$ cat src/rtl/tmr_voter_monitor_if.sv
// TMR voter bus: three redundant lanes in,
// voted word plus lane-health state out.
interface tmr_voter_monitor_if #(
  parameter int WIDTH = 8,
  parameter int CNT_W = 8
);
  logic             IN_VALID;
  logic [WIDTH-1:0] A;
  logic [WIDTH-1:0] B;
  logic [WIDTH-1:0] C;
  logic             CLR_FAULT;
  logic             OUT_VALID;
  logic [WIDTH-1:0] OUT;
  logic             MISMATCH;
  logic             UNCORR;
  logic [CNT_W-1:0] ERR_A;
  logic [CNT_W-1:0] ERR_B;
  logic [CNT_W-1:0] ERR_C;
  logic [2:0]       FAULT;
  logic             FAIL;

  modport master (
    output IN_VALID, A, B, C, CLR_FAULT,
    input  OUT_VALID, OUT, MISMATCH, UNCORR,
    input  ERR_A, ERR_B, ERR_C, FAULT, FAIL
  );

  modport slave (
    input  IN_VALID, A, B, C, CLR_FAULT,
    output OUT_VALID, OUT, MISMATCH, UNCORR,
    output ERR_A, ERR_B, ERR_C, FAULT, FAIL
  );
endinterface

$ cat src/rtl/tmr_voter_monitor.sv
// Registered bitwise 2-of-3 voter with per-lane
// disagreement counters and sticky fault tracking.
module tmr_voter_monitor #(
  parameter int WIDTH        = 8,
  parameter int CNT_W        = 8,
  parameter int FAULT_THRESH = 4
) (
  input  logic                 CLK,
  input  logic                 RST,
  tmr_voter_monitor_if.slave   bus
);
  typedef enum logic [1:0] {
    HEALTHY = 2'd0,
    SUSPECT = 2'd1,
    FAULTED = 2'd2
  } lane_st_e;

  localparam logic [CNT_W-1:0] MAX = '1;
  localparam logic [CNT_W-1:0] THR =
    CNT_W'(FAULT_THRESH);

  logic [2:0][WIDTH-1:0] lane;
  logic [WIDTH-1:0]      maj;
  logic [2:0]            dis;

  logic [WIDTH-1:0] out_q;
  logic             ovld_q;
  logic             mis_q;
  logic             unc_q;

  lane_st_e         st_q  [3];
  lane_st_e         st_d  [3];
  logic [CNT_W-1:0] run_q [3];
  logic [CNT_W-1:0] run_d [3];
  logic [CNT_W-1:0] err_q [3];
  logic [CNT_W-1:0] err_d [3];
  logic [2:0]       flt;

  assign lane = {bus.C, bus.B, bus.A};
  assign maj  = (bus.A & bus.B)
              | (bus.B & bus.C)
              | (bus.C & bus.A);

  // Full-word disagreement of each lane vs. the vote
  always_comb begin
    dis = '0;
    for (int i = 0; i < 3; i++)
      dis[i] = (lane[i] != maj);
  end

  // Voted data path; OUT holds across idle cycles
  always_ff @(posedge CLK) begin
    if (RST) begin
      out_q  <= '0;
      ovld_q <= 1'b0;
      mis_q  <= 1'b0;
      unc_q  <= 1'b0;
    end else begin
      ovld_q <= bus.IN_VALID;
      mis_q  <= bus.IN_VALID & (|dis);
      unc_q  <= bus.IN_VALID & (&dis);
      if (bus.IN_VALID)
        out_q <= maj;
    end
  end

  // Per-lane health state, run and error registers
  always_ff @(posedge CLK) begin
    for (int i = 0; i < 3; i++) begin
      if (RST) begin
        st_q[i]  <= HEALTHY;
        run_q[i] <= '0;
        err_q[i] <= '0;
      end else begin
        st_q[i]  <= st_d[i];
        run_q[i] <= run_d[i];
        err_q[i] <= err_d[i];
      end
    end
  end

  // Next lane state; clear beats a same-cycle sample
  always_comb begin
    for (int i = 0; i < 3; i++) begin
      st_d[i]  = st_q[i];
      run_d[i] = run_q[i];
      err_d[i] = err_q[i];
      if (bus.CLR_FAULT) begin
        st_d[i]  = HEALTHY;
        run_d[i] = '0;
        err_d[i] = '0;
      end else if (bus.IN_VALID) begin
        if (dis[i]) begin
          if (run_q[i] != MAX)
            run_d[i] = run_q[i] + 1'b1;
          if (err_q[i] != MAX)
            err_d[i] = err_q[i] + 1'b1;
        end else begin
          run_d[i] = '0;
        end
        case (st_q[i])
          HEALTHY, SUSPECT: begin
            if (!dis[i])
              st_d[i] = HEALTHY;
            else if (run_d[i] >= THR)
              st_d[i] = FAULTED;
            else
              st_d[i] = SUSPECT;
          end
          FAULTED: st_d[i] = FAULTED;
          default: st_d[i] = HEALTHY;
        endcase
      end
    end
  end

  // Sticky fault flags and two-of-three failure
  always_comb begin
    flt = '0;
    for (int i = 0; i < 3; i++)
      flt[i] = (st_q[i] == FAULTED);
  end

  assign bus.OUT       = out_q;
  assign bus.OUT_VALID = ovld_q;
  assign bus.MISMATCH  = mis_q;
  assign bus.UNCORR    = unc_q;
  assign bus.ERR_A     = err_q[0];
  assign bus.ERR_B     = err_q[1];
  assign bus.ERR_C     = err_q[2];
  assign bus.FAULT     = flt;
  assign bus.FAIL      = (flt[0] & flt[1])
                       | (flt[1] & flt[2])
                       | (flt[0] & flt[2]);
endmodule

$ cat src/flat_wrapper.sv
// flat-port wrapper written by rule: the top's interface ports become plain ports
module tmr_voter_monitor_flat 
#(
  parameter int WIDTH        = 8,
  parameter int CNT_W        = 8,
  parameter int FAULT_THRESH = 4
)
  (CLK, RST, bus_IN_VALID, bus_A, bus_B, bus_C, bus_CLR_FAULT, bus_OUT_VALID, bus_OUT, bus_MISMATCH, bus_UNCORR, bus_ERR_A, bus_ERR_B, bus_ERR_C, bus_FAULT, bus_FAIL);
  tmr_voter_monitor_if #(.WIDTH(WIDTH), .CNT_W(CNT_W)) bus_i ();
  input  logic CLK;
  input  logic RST;
  input wire logic [$bits(bus_i.IN_VALID)-1:0] bus_IN_VALID;
  input wire logic [$bits(bus_i.A)-1:0] bus_A;
  input wire logic [$bits(bus_i.B)-1:0] bus_B;
  input wire logic [$bits(bus_i.C)-1:0] bus_C;
  input wire logic [$bits(bus_i.CLR_FAULT)-1:0] bus_CLR_FAULT;
  output wire logic [$bits(bus_i.OUT_VALID)-1:0] bus_OUT_VALID;
  output wire logic [$bits(bus_i.OUT)-1:0] bus_OUT;
  output wire logic [$bits(bus_i.MISMATCH)-1:0] bus_MISMATCH;
  output wire logic [$bits(bus_i.UNCORR)-1:0] bus_UNCORR;
  output wire logic [$bits(bus_i.ERR_A)-1:0] bus_ERR_A;
  output wire logic [$bits(bus_i.ERR_B)-1:0] bus_ERR_B;
  output wire logic [$bits(bus_i.ERR_C)-1:0] bus_ERR_C;
  output wire logic [$bits(bus_i.FAULT)-1:0] bus_FAULT;
  output wire logic [$bits(bus_i.FAIL)-1:0] bus_FAIL;
  assign bus_i.IN_VALID = bus_IN_VALID;
  assign bus_i.A = bus_A;
  assign bus_i.B = bus_B;
  assign bus_i.C = bus_C;
  assign bus_i.CLR_FAULT = bus_CLR_FAULT;
  assign bus_OUT_VALID = bus_i.OUT_VALID;
  assign bus_OUT = bus_i.OUT;
  assign bus_MISMATCH = bus_i.MISMATCH;
  assign bus_UNCORR = bus_i.UNCORR;
  assign bus_ERR_A = bus_i.ERR_A;
  assign bus_ERR_B = bus_i.ERR_B;
  assign bus_ERR_C = bus_i.ERR_C;
  assign bus_FAULT = bus_i.FAULT;
  assign bus_FAIL = bus_i.FAIL;
  tmr_voter_monitor #(.WIDTH(WIDTH), .CNT_W(CNT_W), .FAULT_THRESH(FAULT_THRESH)) u_core (.CLK(CLK), .RST(RST), .bus(bus_i));
endmodule
$ cat config.mk
export PLATFORM = asap7
export DESIGN_NAME = tmr_voter_monitor_flat
export DESIGN_NICKNAME = d
export VERILOG_FILES = /design/src/rtl/tmr_voter_monitor_if.sv /design/src/rtl/tmr_voter_monitor.sv /design/src/flat_wrapper.sv
export SDC_FILE = /design/constraint.sdc
export NUM_CORES = 1
export LEC_CHECK = 0
export BUFFER_PORTS_ARGS = -buffer_cell BUFx2_ASAP7_75t_R
export CAP_MARGIN = 20
export CORE_MARGIN = 1
export CORE_UTILIZATION = 35
export CORNER = WC
export CTS_BUF_LIST = BUFx4_ASAP7_75t_R
export DETAILED_ROUTE_END_ITERATION = 7
export HOLD_SLACK_MARGIN = 2.0
export PLACE_DENSITY_LB_ADDON = 0.2
export SETUP_SLACK_MARGIN = 2.0
export SYNTH_ARGS = -nofsm -noshare
export SYNTH_HDL_FRONTEND = slang
export SYNTH_SLANG_ARGS = --single-unit
$ cat constraint.sdc
# times in ps, capacitances in fF
create_clock -name CLK -period 550 [get_ports CLK]
set_clock_uncertainty 5 [all_clocks]
set_input_delay 27.5 -clock CLK [delete_from_list [all_inputs] [get_ports CLK]]
set_output_delay 27.5 -clock CLK [all_outputs]
set_load 1 [all_outputs]
; ---- Word-level counts from Yosys, hierarchy flattened
; Memory sizes are Yosys's and may differ from the RTL's.
; Index checks and enable logic that the tools add are counted.
[totals]
ram_bits = 54
register_bits = 11
n_memories = 3
[memory_table]
columns = memory, depth, word_bits, read_ports, rd_clocked_by_memory_dff, write_ports, line
row1 = u_core.err_q, 3, 8, 3, 0, 3, tmr_voter_monitor.sv:35  ; logic [CNT_W-1:0] err_q [3];
row2 = u_core.run_q, 3, 8, 3, 0, 3, tmr_voter_monitor.sv:33  ; logic [CNT_W-1:0] run_q [3];
row3 = u_core.st_q, 3, 2, 3, 0, 3, tmr_voter_monitor.sv:31  ; lane_st_e st_q [3];
[classes]
reduce_logical = 8
n_addsub = 6
n_mux = 57
n_lt_le_gt_ge = 3
bitwise = 21
n_eq_ne = 15
[ops]
columns = operator, count
row1 = $mux 8, 36
row2 = $add 8x1->8 const B, 6
row3 = $ne 8x8->1 const B, 6
row4 = $mux 2, 15
row5 = $and 8x8->8, 3
row6 = $ge 8x3->1 const B, 3
row7 = $ne 8x8->1, 3
row8 = $or 8x8->8, 2
row9 = $pmux 2 s2, 3
row10 = $or 1x1->1, 11
row11 = $eq 2x1->1 const B, 3
row12 = $eq 2x2->1 const B, 3
row13 = $logic_not 2->1, 3
row14 = $reduce_or 2->1, 3
row15 = $and 1x1->1, 5
row16 = $mux 1, 3
row17 = $reduce_and 3->1, 1
row18 = $reduce_or 3->1, 1

; ---- Logic depth before layout (Yosys ltp)
; Gate-level depths: netlist (run 1).
[logic_depth]
word_depth = 14
mapped_depth = 8
ltp_nobuf = 6

; ---- Least setup slack after synthesis (run 1)
; Ideal clock, no wire load.
[synth_timing]
path_kind = register to register
start = memory u_core.err_q[0][0]
end = memory u_core.err_q[0][3]
setup_time_ps = 7.9
period_less_slack_ps = 471.7
path_buffers = 2
required_ps = 537.1
arrival_time_ps = 458.8
stages_incl_launch_ff = 9
setup_slack_ps = 78.3
path_cell_list = DFFHQNx1 OR3x1 OR2x2 OR5x1 OA211x2 BUFx6f AO21x1 OA211x2 BUFx6f
[synth_lines]
columns = element, line
row1 = "start, declared", tmr_voter_monitor.sv:35

==> results of run 1 <==
timing repair:
| item | CTS | global route |
|---|---|---|
| endpoints found under the hold margin | 2 | 2 |
| endpoints found under the setup margin | 0 | 0 |
| hold buffers | 2 | 2 |
cells by family after synthesis:
logic type / count (synthesis)
and+or+nand+nor: 161
AOI/OAI and AO/OA: 156
buffers and inverters: 118
DFF: 65
adders and majority gates: 9
xor gates and xnor gates: 1
registers in the layout (all words and copies together), names as in the netlist:
name                  count
u_core.run_q             24
u_core.err_q             24
u_core.bus.MISMATCH       1
u_core.bus.UNCORR         1
u_core.st_q               6
u_core.bus.OUT_VALID      1
u_core.bus.OUT            8
through the flow:
| step | setup slack [ps] | utilization, % | total power (µW) |
|---|---|---|---|
| after global placement | 96.1 | 38.9 | 157 |
| after detailed placement | 92.4 | 38.9 | 157 |
| after global routing | 77.9 | 39.9 | 228 |
| after floorplan | 78.3 | - | 148 |
| after CTS | 89.5 | 39.8 | 223 |
| final | 89.0 | 39.9 | 221 |
final cells by class:
class,instances,area [µm²]
flip-flops and latches,65,19.0
inverters,78,3.43
repair buffers,79,5.89
clock buffers,9,0.919
well taps,96,2.80
fillers,890,102
clock inverters,7,0.467
multi-input cells,327,35.4
metal layers:
| metal | vias up | global-route usage [%] |
|---|---|---|
| M1 | 1901 | - |
| M6 | 0 | 0 |
| M3 | 180 | 14.3 |
| M2 | 2522 | 14.8 |
| M4 | 37 | 2.36 |
| M5 | 0 | 1.99 |
| M7 | - | 0 |
power groups by stage:
stage	Sequential (µW)	Combinational, µW	Clock [µW]
2_1_floorplan	118	29.6	0
3_3_place_gp	119	38.8	0
3_5_place_dp	119	38.9	0
4_1_cts	114	39.1	69.6
5_1_grt	114	41.1	72.9
6_report	114	39.0	67.7
how the worst max path moves through the flow:
stage	end	cells after the start
2_1_floorplan	u_core.err_q[0][3]	8
3_3_place_gp	u_core.err_q[0][0]	6
3_5_place_dp	u_core.err_q[0][0]	6
4_1_cts	u_core.err_q[1][3]	6
5_1_grt	u_core.err_q[1][3]	6
6_report	u_core.err_q[2][6]	6
cell usage in the layout (no fill, tap or decap), types with 15 or more instances in the layout:
master,instances
DFFHQNx1,65
AO21x1,36
OA21x2,47
INVx1,77
AND4x1,15
AND3x1,35
OA211x2,16
NOR2x1,26
OR3x1,25
BUFx2,76
OAI21x1,17
critical path, cell delays in order (launching register included):
cell,delay [ps]
DFFHQNx1,99
OR5x1,107
OR4x1,72
AND2x2,43
INVx1,34
OR4x1,43
AND3x1,39
==> out/qor.csv, run 1 <==
stage,metric,value,unit
logic_synthesis,simple-gate share of the synthesized area,24.8,%
logic_synthesis,Post-Syn Area per Cell,0.119,µm²
logic_synthesis,Adder-Cell Fraction of Synth Area,1.94,%
place,placed insts,641,
clock_network,CTS tree,built,
min_path,worst hold path endpoint,u_core.err_q[2][7],
global_routing,Congestion Overflow GR,0,
clock_network,# resized after CTS,0,
sta,max_slew headroom,48.2,%
logic_synthesis,top-count cell post-synth,INVx1,
pwr,sequential share of power,51.7,%
min_path,depth of the worst hold-timing path,3,
sta,"Min Clock Period, post-route",461,ps
route,Via density,7.02,
logic_synthesis,commonest cells in the netlist,"INVx1, DFFHQNx1, OA21x2",
route,routed len/inst,1.93,µm
setup_path,startpoint types,flop,
min_path,HP Class,in2reg,
logic_synthesis,Area contributors post-synth,"DFFHQNx1, OA21x2, INVx1",
logic_synthesis,Compound-Gate Fraction of Synth Area,31.2,%
logic_synthesis,Post-synth ARST share,0,%
setup_path,Reg2Reg Capture Point,u_core.err_q[2][6],
finish,ANT cells,0,
setup_path,crit end category,flop,
place,port buffer count,66,
floorplan,Starting Density,35.8,%
floorplan,Die Area,231,µm²
sta,Setup TNS Final,0,ps
place,cell area after placement,66.2,µm²
sta,Hold Slack,6.22,ps
floorplan,Die Height,15.2,µm
setup_path,R2R Setup Slk,89,ps
clock_network,setup bufs post-CTS,0,
route,ANT nets after route,0,
pwr,Leak Pwr,0.849,µW
global_routing,GRT Util Overall,6.92,%
sta,period utilisation layout,83.8,%
floorplan,chip width,15.2,µm
place,post-DP HPWL,961,µm
clock_network,clock buffer count from CTS,9,
pwr,VDD IR max,1050,µV
route,top sig layer,M5,
setup_path,Worst Reg-to-Reg Cells,6,
pwr,Int Power,157,µW
place,GPL Wtd Cong,0.551,
logic_synthesis,largest area contributor in the netlist,DFFHQNx1,
route,total number of vias,4640,
finish,nets,588,
logic_synthesis,"FF+latch count, synth",65,
floorplan,core outline area,170,µm²
setup_path,Worst EP arrival,528,ps
sta,Final Hold Vio Count,0,
setup_path,R2R Path Start,u_core.err_q[2][3],
global_routing,vias in the first global route,4395,
logic_synthesis,Syn Nets,538,
job,Max Cap Viol,0,
route,wl on M2,517,µm
clock_network,CTS Sinks,65,
global_routing,first-pass GRT wire length,2050,µm
logic_synthesis,Mapped Cells,510,
finish,final instance area,67.9,µm²
finish,share of cells above drive strength 1,38.1,%
floorplan,# IOs,67,
pwr,clock share of power,30.6,%
run_status,status,"finished, final reports clean",
route,Pre-antenna DRT Iters,3,
pwr,Comb pwr share,17.6,%
clock_network,clock buffer depth,2,
pwr,Sw Share,28.7,%
logic_synthesis,sequential fraction of the synthesis area,31.1,%
logic_synthesis,Yosys warnings,1,
route,initial drt markers,100,
min_path,startpoint of the most critical hold path,RST,
route,M4 Wirelength,84,µm
route,Residual DRC,0,
floorplan,Row Count,48,
sta,Peak Freq,2170,MHz
logic_synthesis,xor/xnor share of the synthesized area,0.264,%
sta,"Setup violations, final",0,
clock_network,Skew-Pair Late Insertion Delay,92,ps
pwr,PD cells,3260,nW/µm²
route,Total Wirelength,1280,µm
clock_network,Root Driver,BUFx4,
route,DR WL M3,642,µm
setup_path,crit path launch,u_core.err_q[2][3],
logic_synthesis,main combinational cell family by area after synthesis,compound AO/OA/AOI/OAI gates,
sta,RSZ-0062 raised after global routing,no,
sta,worst slew pin tran,166,ps
setup_path,Crit path required time,617,ps
clock_network,H-Tree Level Count,3,
clock_network,Worst-path clk slew,32,ps
logic_synthesis,mapped cell area,60.9,µm²
global_routing,largest net degree at the start of global routing,51,
finish,Syn-to-layout area delta,11.5,%
logic_synthesis,Yosys cell types,31,
pwr,Net Sw Power,63.4,µW
finish,"non-filler cells, final",661,
logic_synthesis,Synth top area share,31.1,%
setup_path,crit-path max FO,6,
sta,max-slew violations,0,
setup_path,Setup CP Type,reg2reg,
logic_synthesis,ys flop type,DFFHQNx1,
Note: power is estimated with default switching activity, not from simulation.
==> run 2, diff against run 1 <==
==> constraint.sdc (replaced) <==
# times in ps, capacitances in fF
create_clock -name CLK -period 440 [get_ports CLK]
set_clock_uncertainty 5 [all_clocks]
set_input_delay 22 -clock CLK [delete_from_list [all_inputs] [get_ports CLK]]
set_output_delay 22 -clock CLK [all_outputs]
set_load 1 [all_outputs]
==> out/qor.csv, run 2 (synthesis results as in run 1) <==
stage,metric,value,unit
setup_path,crit end category,flop,
sta,"Setup violations, final",0,
clock_network,clock buffer count from CTS,9,
min_path,HP Class,in2reg,
sta,RSZ-0062 raised after global routing,no,
global_routing,first-pass GRT wire length,2170,µm
floorplan,Row Count,48,
finish,Syn-to-layout area delta,16.7,%
place,placed insts,673,
clock_network,Skew-Pair Late Insertion Delay,90,ps
pwr,Leak Pwr,0.908,µW
sta,Final Hold Vio Count,0,
sta,max-slew violations,0,
route,ANT nets after route,0,
setup_path,Crit path required time,519,ps
setup_path,startpoint types,flop,
clock_network,Worst-path clk slew,32,ps
place,GPL Wtd Cong,0.558,
finish,ANT cells,0,
floorplan,chip width,15.2,µm
global_routing,Congestion Overflow GR,0,
route,Residual DRC,0,
floorplan,Starting Density,35.8,%
clock_network,H-Tree Level Count,3,
route,total number of vias,4848,
sta,"Min Clock Period, post-route",425,ps
sta,worst slew pin tran,166,ps
finish,share of cells above drive strength 1,42.1,%
route,Pre-antenna DRT Iters,3,
route,Via density,6.94,
global_routing,largest net degree at the start of global routing,27,
global_routing,vias in the first global route,4653,
sta,Hold Slack,9.15,ps
sta,Setup WS post-layout,14.9,ps
clock_network,clock buffer depth,2,
finish,most common library cell in the layout ignoring fill and taps,BUFx2,
finish,"non-filler cells, final",699,
place,port buffer count,66,
sta,max_slew headroom,48.2,%
finish,nets,626,
route,initial drt markers,84,
finish,final instance area,71.0,µm²
setup_path,Setup CP Type,reg2reg,
finish,Final Core Density,41.7,%
sta,Peak Freq,2350,MHz
route,routed len/inst,1.91,µm
place,cell area after placement,68.8,µm²
setup_path,Worst EP arrival,505,ps
clock_network,CTS Sinks,65,
job,Max Cap Viol,0,
finish,"commonest non-fill, non-tap cells in the layout","BUFx2, INVx1, DFFHQNx1",
pwr,VDD IR max,1310,µV
clock_network,Root Driver,BUFx4,
finish,FILL cells,879,
floorplan,core outline area,170,µm²
place,pre-CTS worst setup slack,20.6,ps
clock_network,CTS tree,built,
pwr,PD cells,3970,nW/µm²
place,post-DP HPWL,1030,µm
global_routing,GRT Util Overall,7.26,%
floorplan,Die Area,231,µm²
setup_path,crit-path max FO,9,
clock_network,setup bufs post-CTS,0,
run_status,status,"finished, final reports clean",
floorplan,Die Height,15.2,µm
floorplan,# IOs,67,
sta,period utilisation layout,96.6,%
route,Total Wirelength,1340,µm
run 2: where the power goes:
| part | leakage (µW) | internal (µW) | total [µW] | switching (µW) |
|---|---|---|---|---|
| clock | 0.0226 | 39.9 | 87.9 | 47.9 |
| combinational | 0.717 | 24.5 | 52.1 | 26.9 |
| sequential | 0.168 | 141 | 142 | 1.38 |
| total | 0.908 | 205 | 282 | 76.2 |
run 2: path summary, 6_finish.rpt:
kind                 startpoint            endpoint  slack, ps  cells past startpoint
min                    bus_A[3]   u_core.bus.OUT[3]          9                      3
min reg2reg  u_core.err_q[2][7]  u_core.err_q[2][7]         81                      1
max reg2reg  u_core.err_q[0][1]  u_core.err_q[0][3]         15                      6
max          u_core.err_q[0][1]  u_core.err_q[0][3]         15                      6
run 2: metal layers:
| layer | share of wire, % | up-vias | routed length, µm | GRT usage (%) |
|---|---|---|---|---|
| M7 | 0 | - | 0 | 0 |
| M6 | 0 | 0 | 0 | 0 |
| M5 | 2.2 | 0 | 29 | 1.83 |
| M4 | 6.9 | 42 | 92 | 2.42 |
| M3 | 52 | 204 | 689 | 15.3 |
| M2 | 39 | 2626 | 526 | 15.5 |
| M1 | - | 1976 | - | - |
run 2: area by class of cell:
type | instances | area, µm² | share of cell area, %
clock buffers | 12 | 1.22 | 1.73
flip-flops and latches | 65 | 19.0 | 26.7
inverters | 78 | 3.43 | 4.83
repair buffers | 117 | 8.79 | 12.4
well taps | 96 | 2.80 | 3.94
clock inverters | 4 | 0.233 | 0.329
multi-input cells | 327 | 35.6 | 50.1
run 2: timing repair:
| action | CTS | global route |
|---|---|---|
| gates resized for setup | 0 | 0 |
| hold endpoints to repair | 10 | 3 |
| hold buffers | 7 | 3 |
run 2: critical path, cell delays in order, from the launching register on:
cell and delay (ps):
DFFHQNx1 85, OR3x1 53, OR2x2 40, OR5x1 59
OA211x2 82, AO21x1 40, OA211x2 54
run 2: metrics by stage:
| stage | total power [µW] | setup TNS (ps) |
|---|---|---|
| floorplan | 184 | -24.2 |
| global placement | 198 | 0 |
| detailed placement | 199 | 0 |
| CTS | 285 | 0 |
| global route | 292 | 0 |
| finish | 282 | 0 |
==> run 3, diff against run 2 <==
--- a/config.mk
+++ b/config.mk
@@ -5,6 +5,7 @@
 export SDC_FILE = /design/constraint.sdc
 export NUM_CORES = 1
 export LEC_CHECK = 0
+export ABC_AREA = 1
 export BUFFER_PORTS_ARGS = -buffer_cell BUFx2_ASAP7_75t_R
 export CAP_MARGIN = 20
 export CORE_MARGIN = 1
==> out/qor.csv, run 3 <==
stage,metric,value,unit
pwr,PD cells,3800,nW/µm²
route,wl on M2,547,µm
logic_synthesis,mapped cell area,71.1,µm²
logic_synthesis,Yosys warnings,1,
route,Pre-antenna DRT Iters,3,
clock_network,CTS Sinks,65,
sta,max-slew violations,0,
finish,Syn-to-layout area delta,8.94,%
logic_synthesis,Mapped Cells,603,
place,port buffer count,66,
finish,"commonest non-fill, non-tap cells in the layout","BUFx2, INVx1, NAND2x1",
global_routing,largest net degree at the start of global routing,37,
route,DR WL M3,577,µm
clock_network,H-Tree Level Count,3,
setup_path,R2R Path Start,u_core.run_q[2][2],
floorplan,Die Area,264,µm²
min_path,startpoint of the most critical hold path,bus_C[4],
route,M4 Wirelength,94,µm
setup_path,crit end category,flop,
route,initial drt markers,64,
sta,"Setup violations, final",0,
min_path,HP Class,in2reg,
finish,footprint of the multi-input gates,42.3,µm²
sta,RSZ-0062 raised after global routing,no,
floorplan,# IOs,67,
finish,final instance area,77.5,µm²
setup_path,Reg2Reg Capture Point,u_core.st_q[2][0],
clock_network,clock buffer depth,2,
sta,max_slew headroom,50.1,%
floorplan,chip width,16.3,µm
logic_synthesis,largest area contributor in the netlist,DFFHQNx1,
route,total number of vias,4734,
logic_synthesis,commonest cells in the netlist,"INVx1, NAND2x1, DFFHQNx1",
logic_synthesis,Post-synth ARST share,0,%
place,GPL Wtd Cong,0.538,
pwr,Comb pwr share,22.9,%
clock_network,Worst-path clk slew,31,ps
clock_network,clock buffer count from CTS,9,
setup_path,R2R Setup Slk,23,ps
finish,register area,19.0,µm²
logic_synthesis,Syn Nets,631,
logic_synthesis,Post-Syn Area per Cell,0.118,µm²
sta,"Min Clock Period, post-route",417,ps
finish,most common library cell in the layout ignoring fill and taps,BUFx2,
setup_path,Setup CP Type,reg2reg,
pwr,Sw Share,29.7,%
finish,share of cells above drive strength 1,34.7,%
clock_network,CTS tree,built,
route,Total Wirelength,1260,µm
clock_network,Skew-Pair Late Insertion Delay,91,ps
pwr,clock share of power,27.8,%
clock_network,Root Driver,BUFx4,
global_routing,vias in the first global route,4595,
global_routing,Congestion Overflow GR,0,
pwr,sequential share of power,49.3,%
setup_path,crit-path max FO,4,
floorplan,Row Count,52,
setup_path,Worst Reg-to-Reg Cells,9,
pwr,Leak Pwr,0.930,µW
logic_synthesis,top-count cell post-synth,INVx1,
finish,ANT cells,0,
pwr,Int Power,206,µW
finish,nets,700,
logic_synthesis,Yosys cell types,34,
sta,Setup TNS Final,0,ps
route,routed len/inst,1.61,µm
run_status,status,"finished, final reports clean",
finish,FILL cells,1029,
route,Via density,6.08,
floorplan,core outline area,199,µm²
min_path,depth of the worst hold-timing path,4,
logic_synthesis,ys flop type,DFFHQNx1,
route,top sig layer,M5,
setup_path,startpoint types,flop,
min_path,worst hold path endpoint,u_core.bus.OUT[4],
place,cell area after placement,74.8,µm²
floorplan,Starting Density,35.7,%
sta,period utilisation layout,94.8,%
route,ANT nets after route,0,
job,Max Cap Viol,0,
pwr,VDD IR max,948,µV
place,post-DP HPWL,956,µm
logic_synthesis,"FF+latch count, synth",65,
sta,worst slew pin tran,160,ps
setup_path,Worst EP arrival,478,ps
logic_synthesis,Area contributors post-synth,"DFFHQNx1, NAND2x1, OAI21x1",
pwr,Net Sw Power,87.6,µW
global_routing,GRT Util Overall,5.96,%
floorplan,Die Height,16.3,µm
sta,Peak Freq,2400,MHz
logic_synthesis,Synth top area share,26.7,%
sta,Final Hold Vio Count,0,
logic_synthesis,sequential fraction of the synthesis area,26.7,%
setup_path,Crit path required time,501,ps
route,Residual DRC,0,
global_routing,first-pass GRT wire length,2060,µm
-- run 3: cell types whose count changed after synthesis, moves of 20 or more --
cell     before  now
NAND2x1      12   76
AOI21x1       6   48
OAI21x1      17   51
NOR2x1       26   55
AND2x2       14   37
OA21x2       47   25
AND3x1       35   14
OR3x1        25    4
BUFx2        38   18
BUFx6f        2   22
-- run 3: cells by family (layout without fill, tap and decap cells) --
| group | after synthesis | count (layout) | synth area share [%] |
|---|---|---|---|
| xor+xnor | 12 | 12 | 2.71 |
| compound gates | 178 | 178 | 28.6 |
| buf+inv | 138 | 208 | 14.2 |
| flops | 65 | 65 | 26.7 |
| fa+ha+maj | 1 | 1 | 0.185 |
| simple gates | 209 | 210 | 27.7 |
-- run 3: worst max-delay path, cell delays in order (launching register included) --
cell      delay (ps)
DFFHQNx1          98
NOR3x1            51
NAND3x1           52
INVx1             35
NAND2x1           30
AND2x2            41
AOI21x1           24
NOR2x1            23
NAND2x1           16
AOI21x1           17
-- run 3: power by group through the flow --
stage	Clock [µW]	Combinational (µW)	Sequential [µW]
2_1_floorplan	0	62.7	150
3_3_place_gp	0	64.9	150
3_5_place_dp	0	65.6	150
4_1_cts	83.8	67.2	145
5_1_grt	88.4	71.8	145
6_report	81.9	67.5	145
-- run 3: repair_timing --
action                                 in CTS  in global routing
setup endpoints to repair                   0                  9
endpoints found under the hold margin       7                  0
hold buffers                               11                  0
gates resized for setup                     0                  3
setup buffers                               0                  5
-- run 3: through the flow --
| stage | utilization (%) | worst slack (ps) | cells | total power [µW] | hold WS [ps] |
|---|---|---|---|---|---|
| 2_1_floorplan | - | 16.2 | 603 | 213 | 56.7 |
| 3_3_place_gp | 37.5 | 12.5 | 748 | 215 | 72.1 |
| 3_5_place_dp | 37.5 | 4.11 | 748 | 216 | 72.6 |
| 4_1_cts | 38.5 | 6.31 | 772 | 296 | 6.39 |
| 5_1_grt | 38.9 | 6.52 | 778 | 306 | 7.62 |
| 6_report | 38.9 | 23.0 | 778 | 295 | 9.74 |
-- run 3: worst max path at each step --
stage	startpoint	end	cells past startpoint
after floorplan	u_core.err_q[2][0]	u_core.err_q[2][5]	10
after global placement	u_core.err_q[2][0]	u_core.err_q[2][2]	9
after detailed placement	u_core.err_q[2][0]	u_core.err_q[2][2]	9
after CTS	u_core.err_q[2][0]	u_core.err_q[2][2]	9
after global routing	u_core.run_q[2][2]	u_core.st_q[2][0]	9
final	u_core.run_q[2][2]	u_core.st_q[2][0]	9
-- run 3: metal layers --
metal	up-vias	global-route usage, %
M1	2049	-
M2	2504	13.9
M3	153	11.3
M4	28	1.76
M5	0	2.24
M6	0	0
M7	-	0
-- run 3: final cells by class --
type	count	area share [%]
Inverter	89	5.25
Tap cell	104	3.91
Multi-Input combinational cell	401	54.6
Sequential cell	65	24.5
Clock buffer	11	1.45
Timing Repair Buffer	106	10.2
Clock inverter	2	0.151
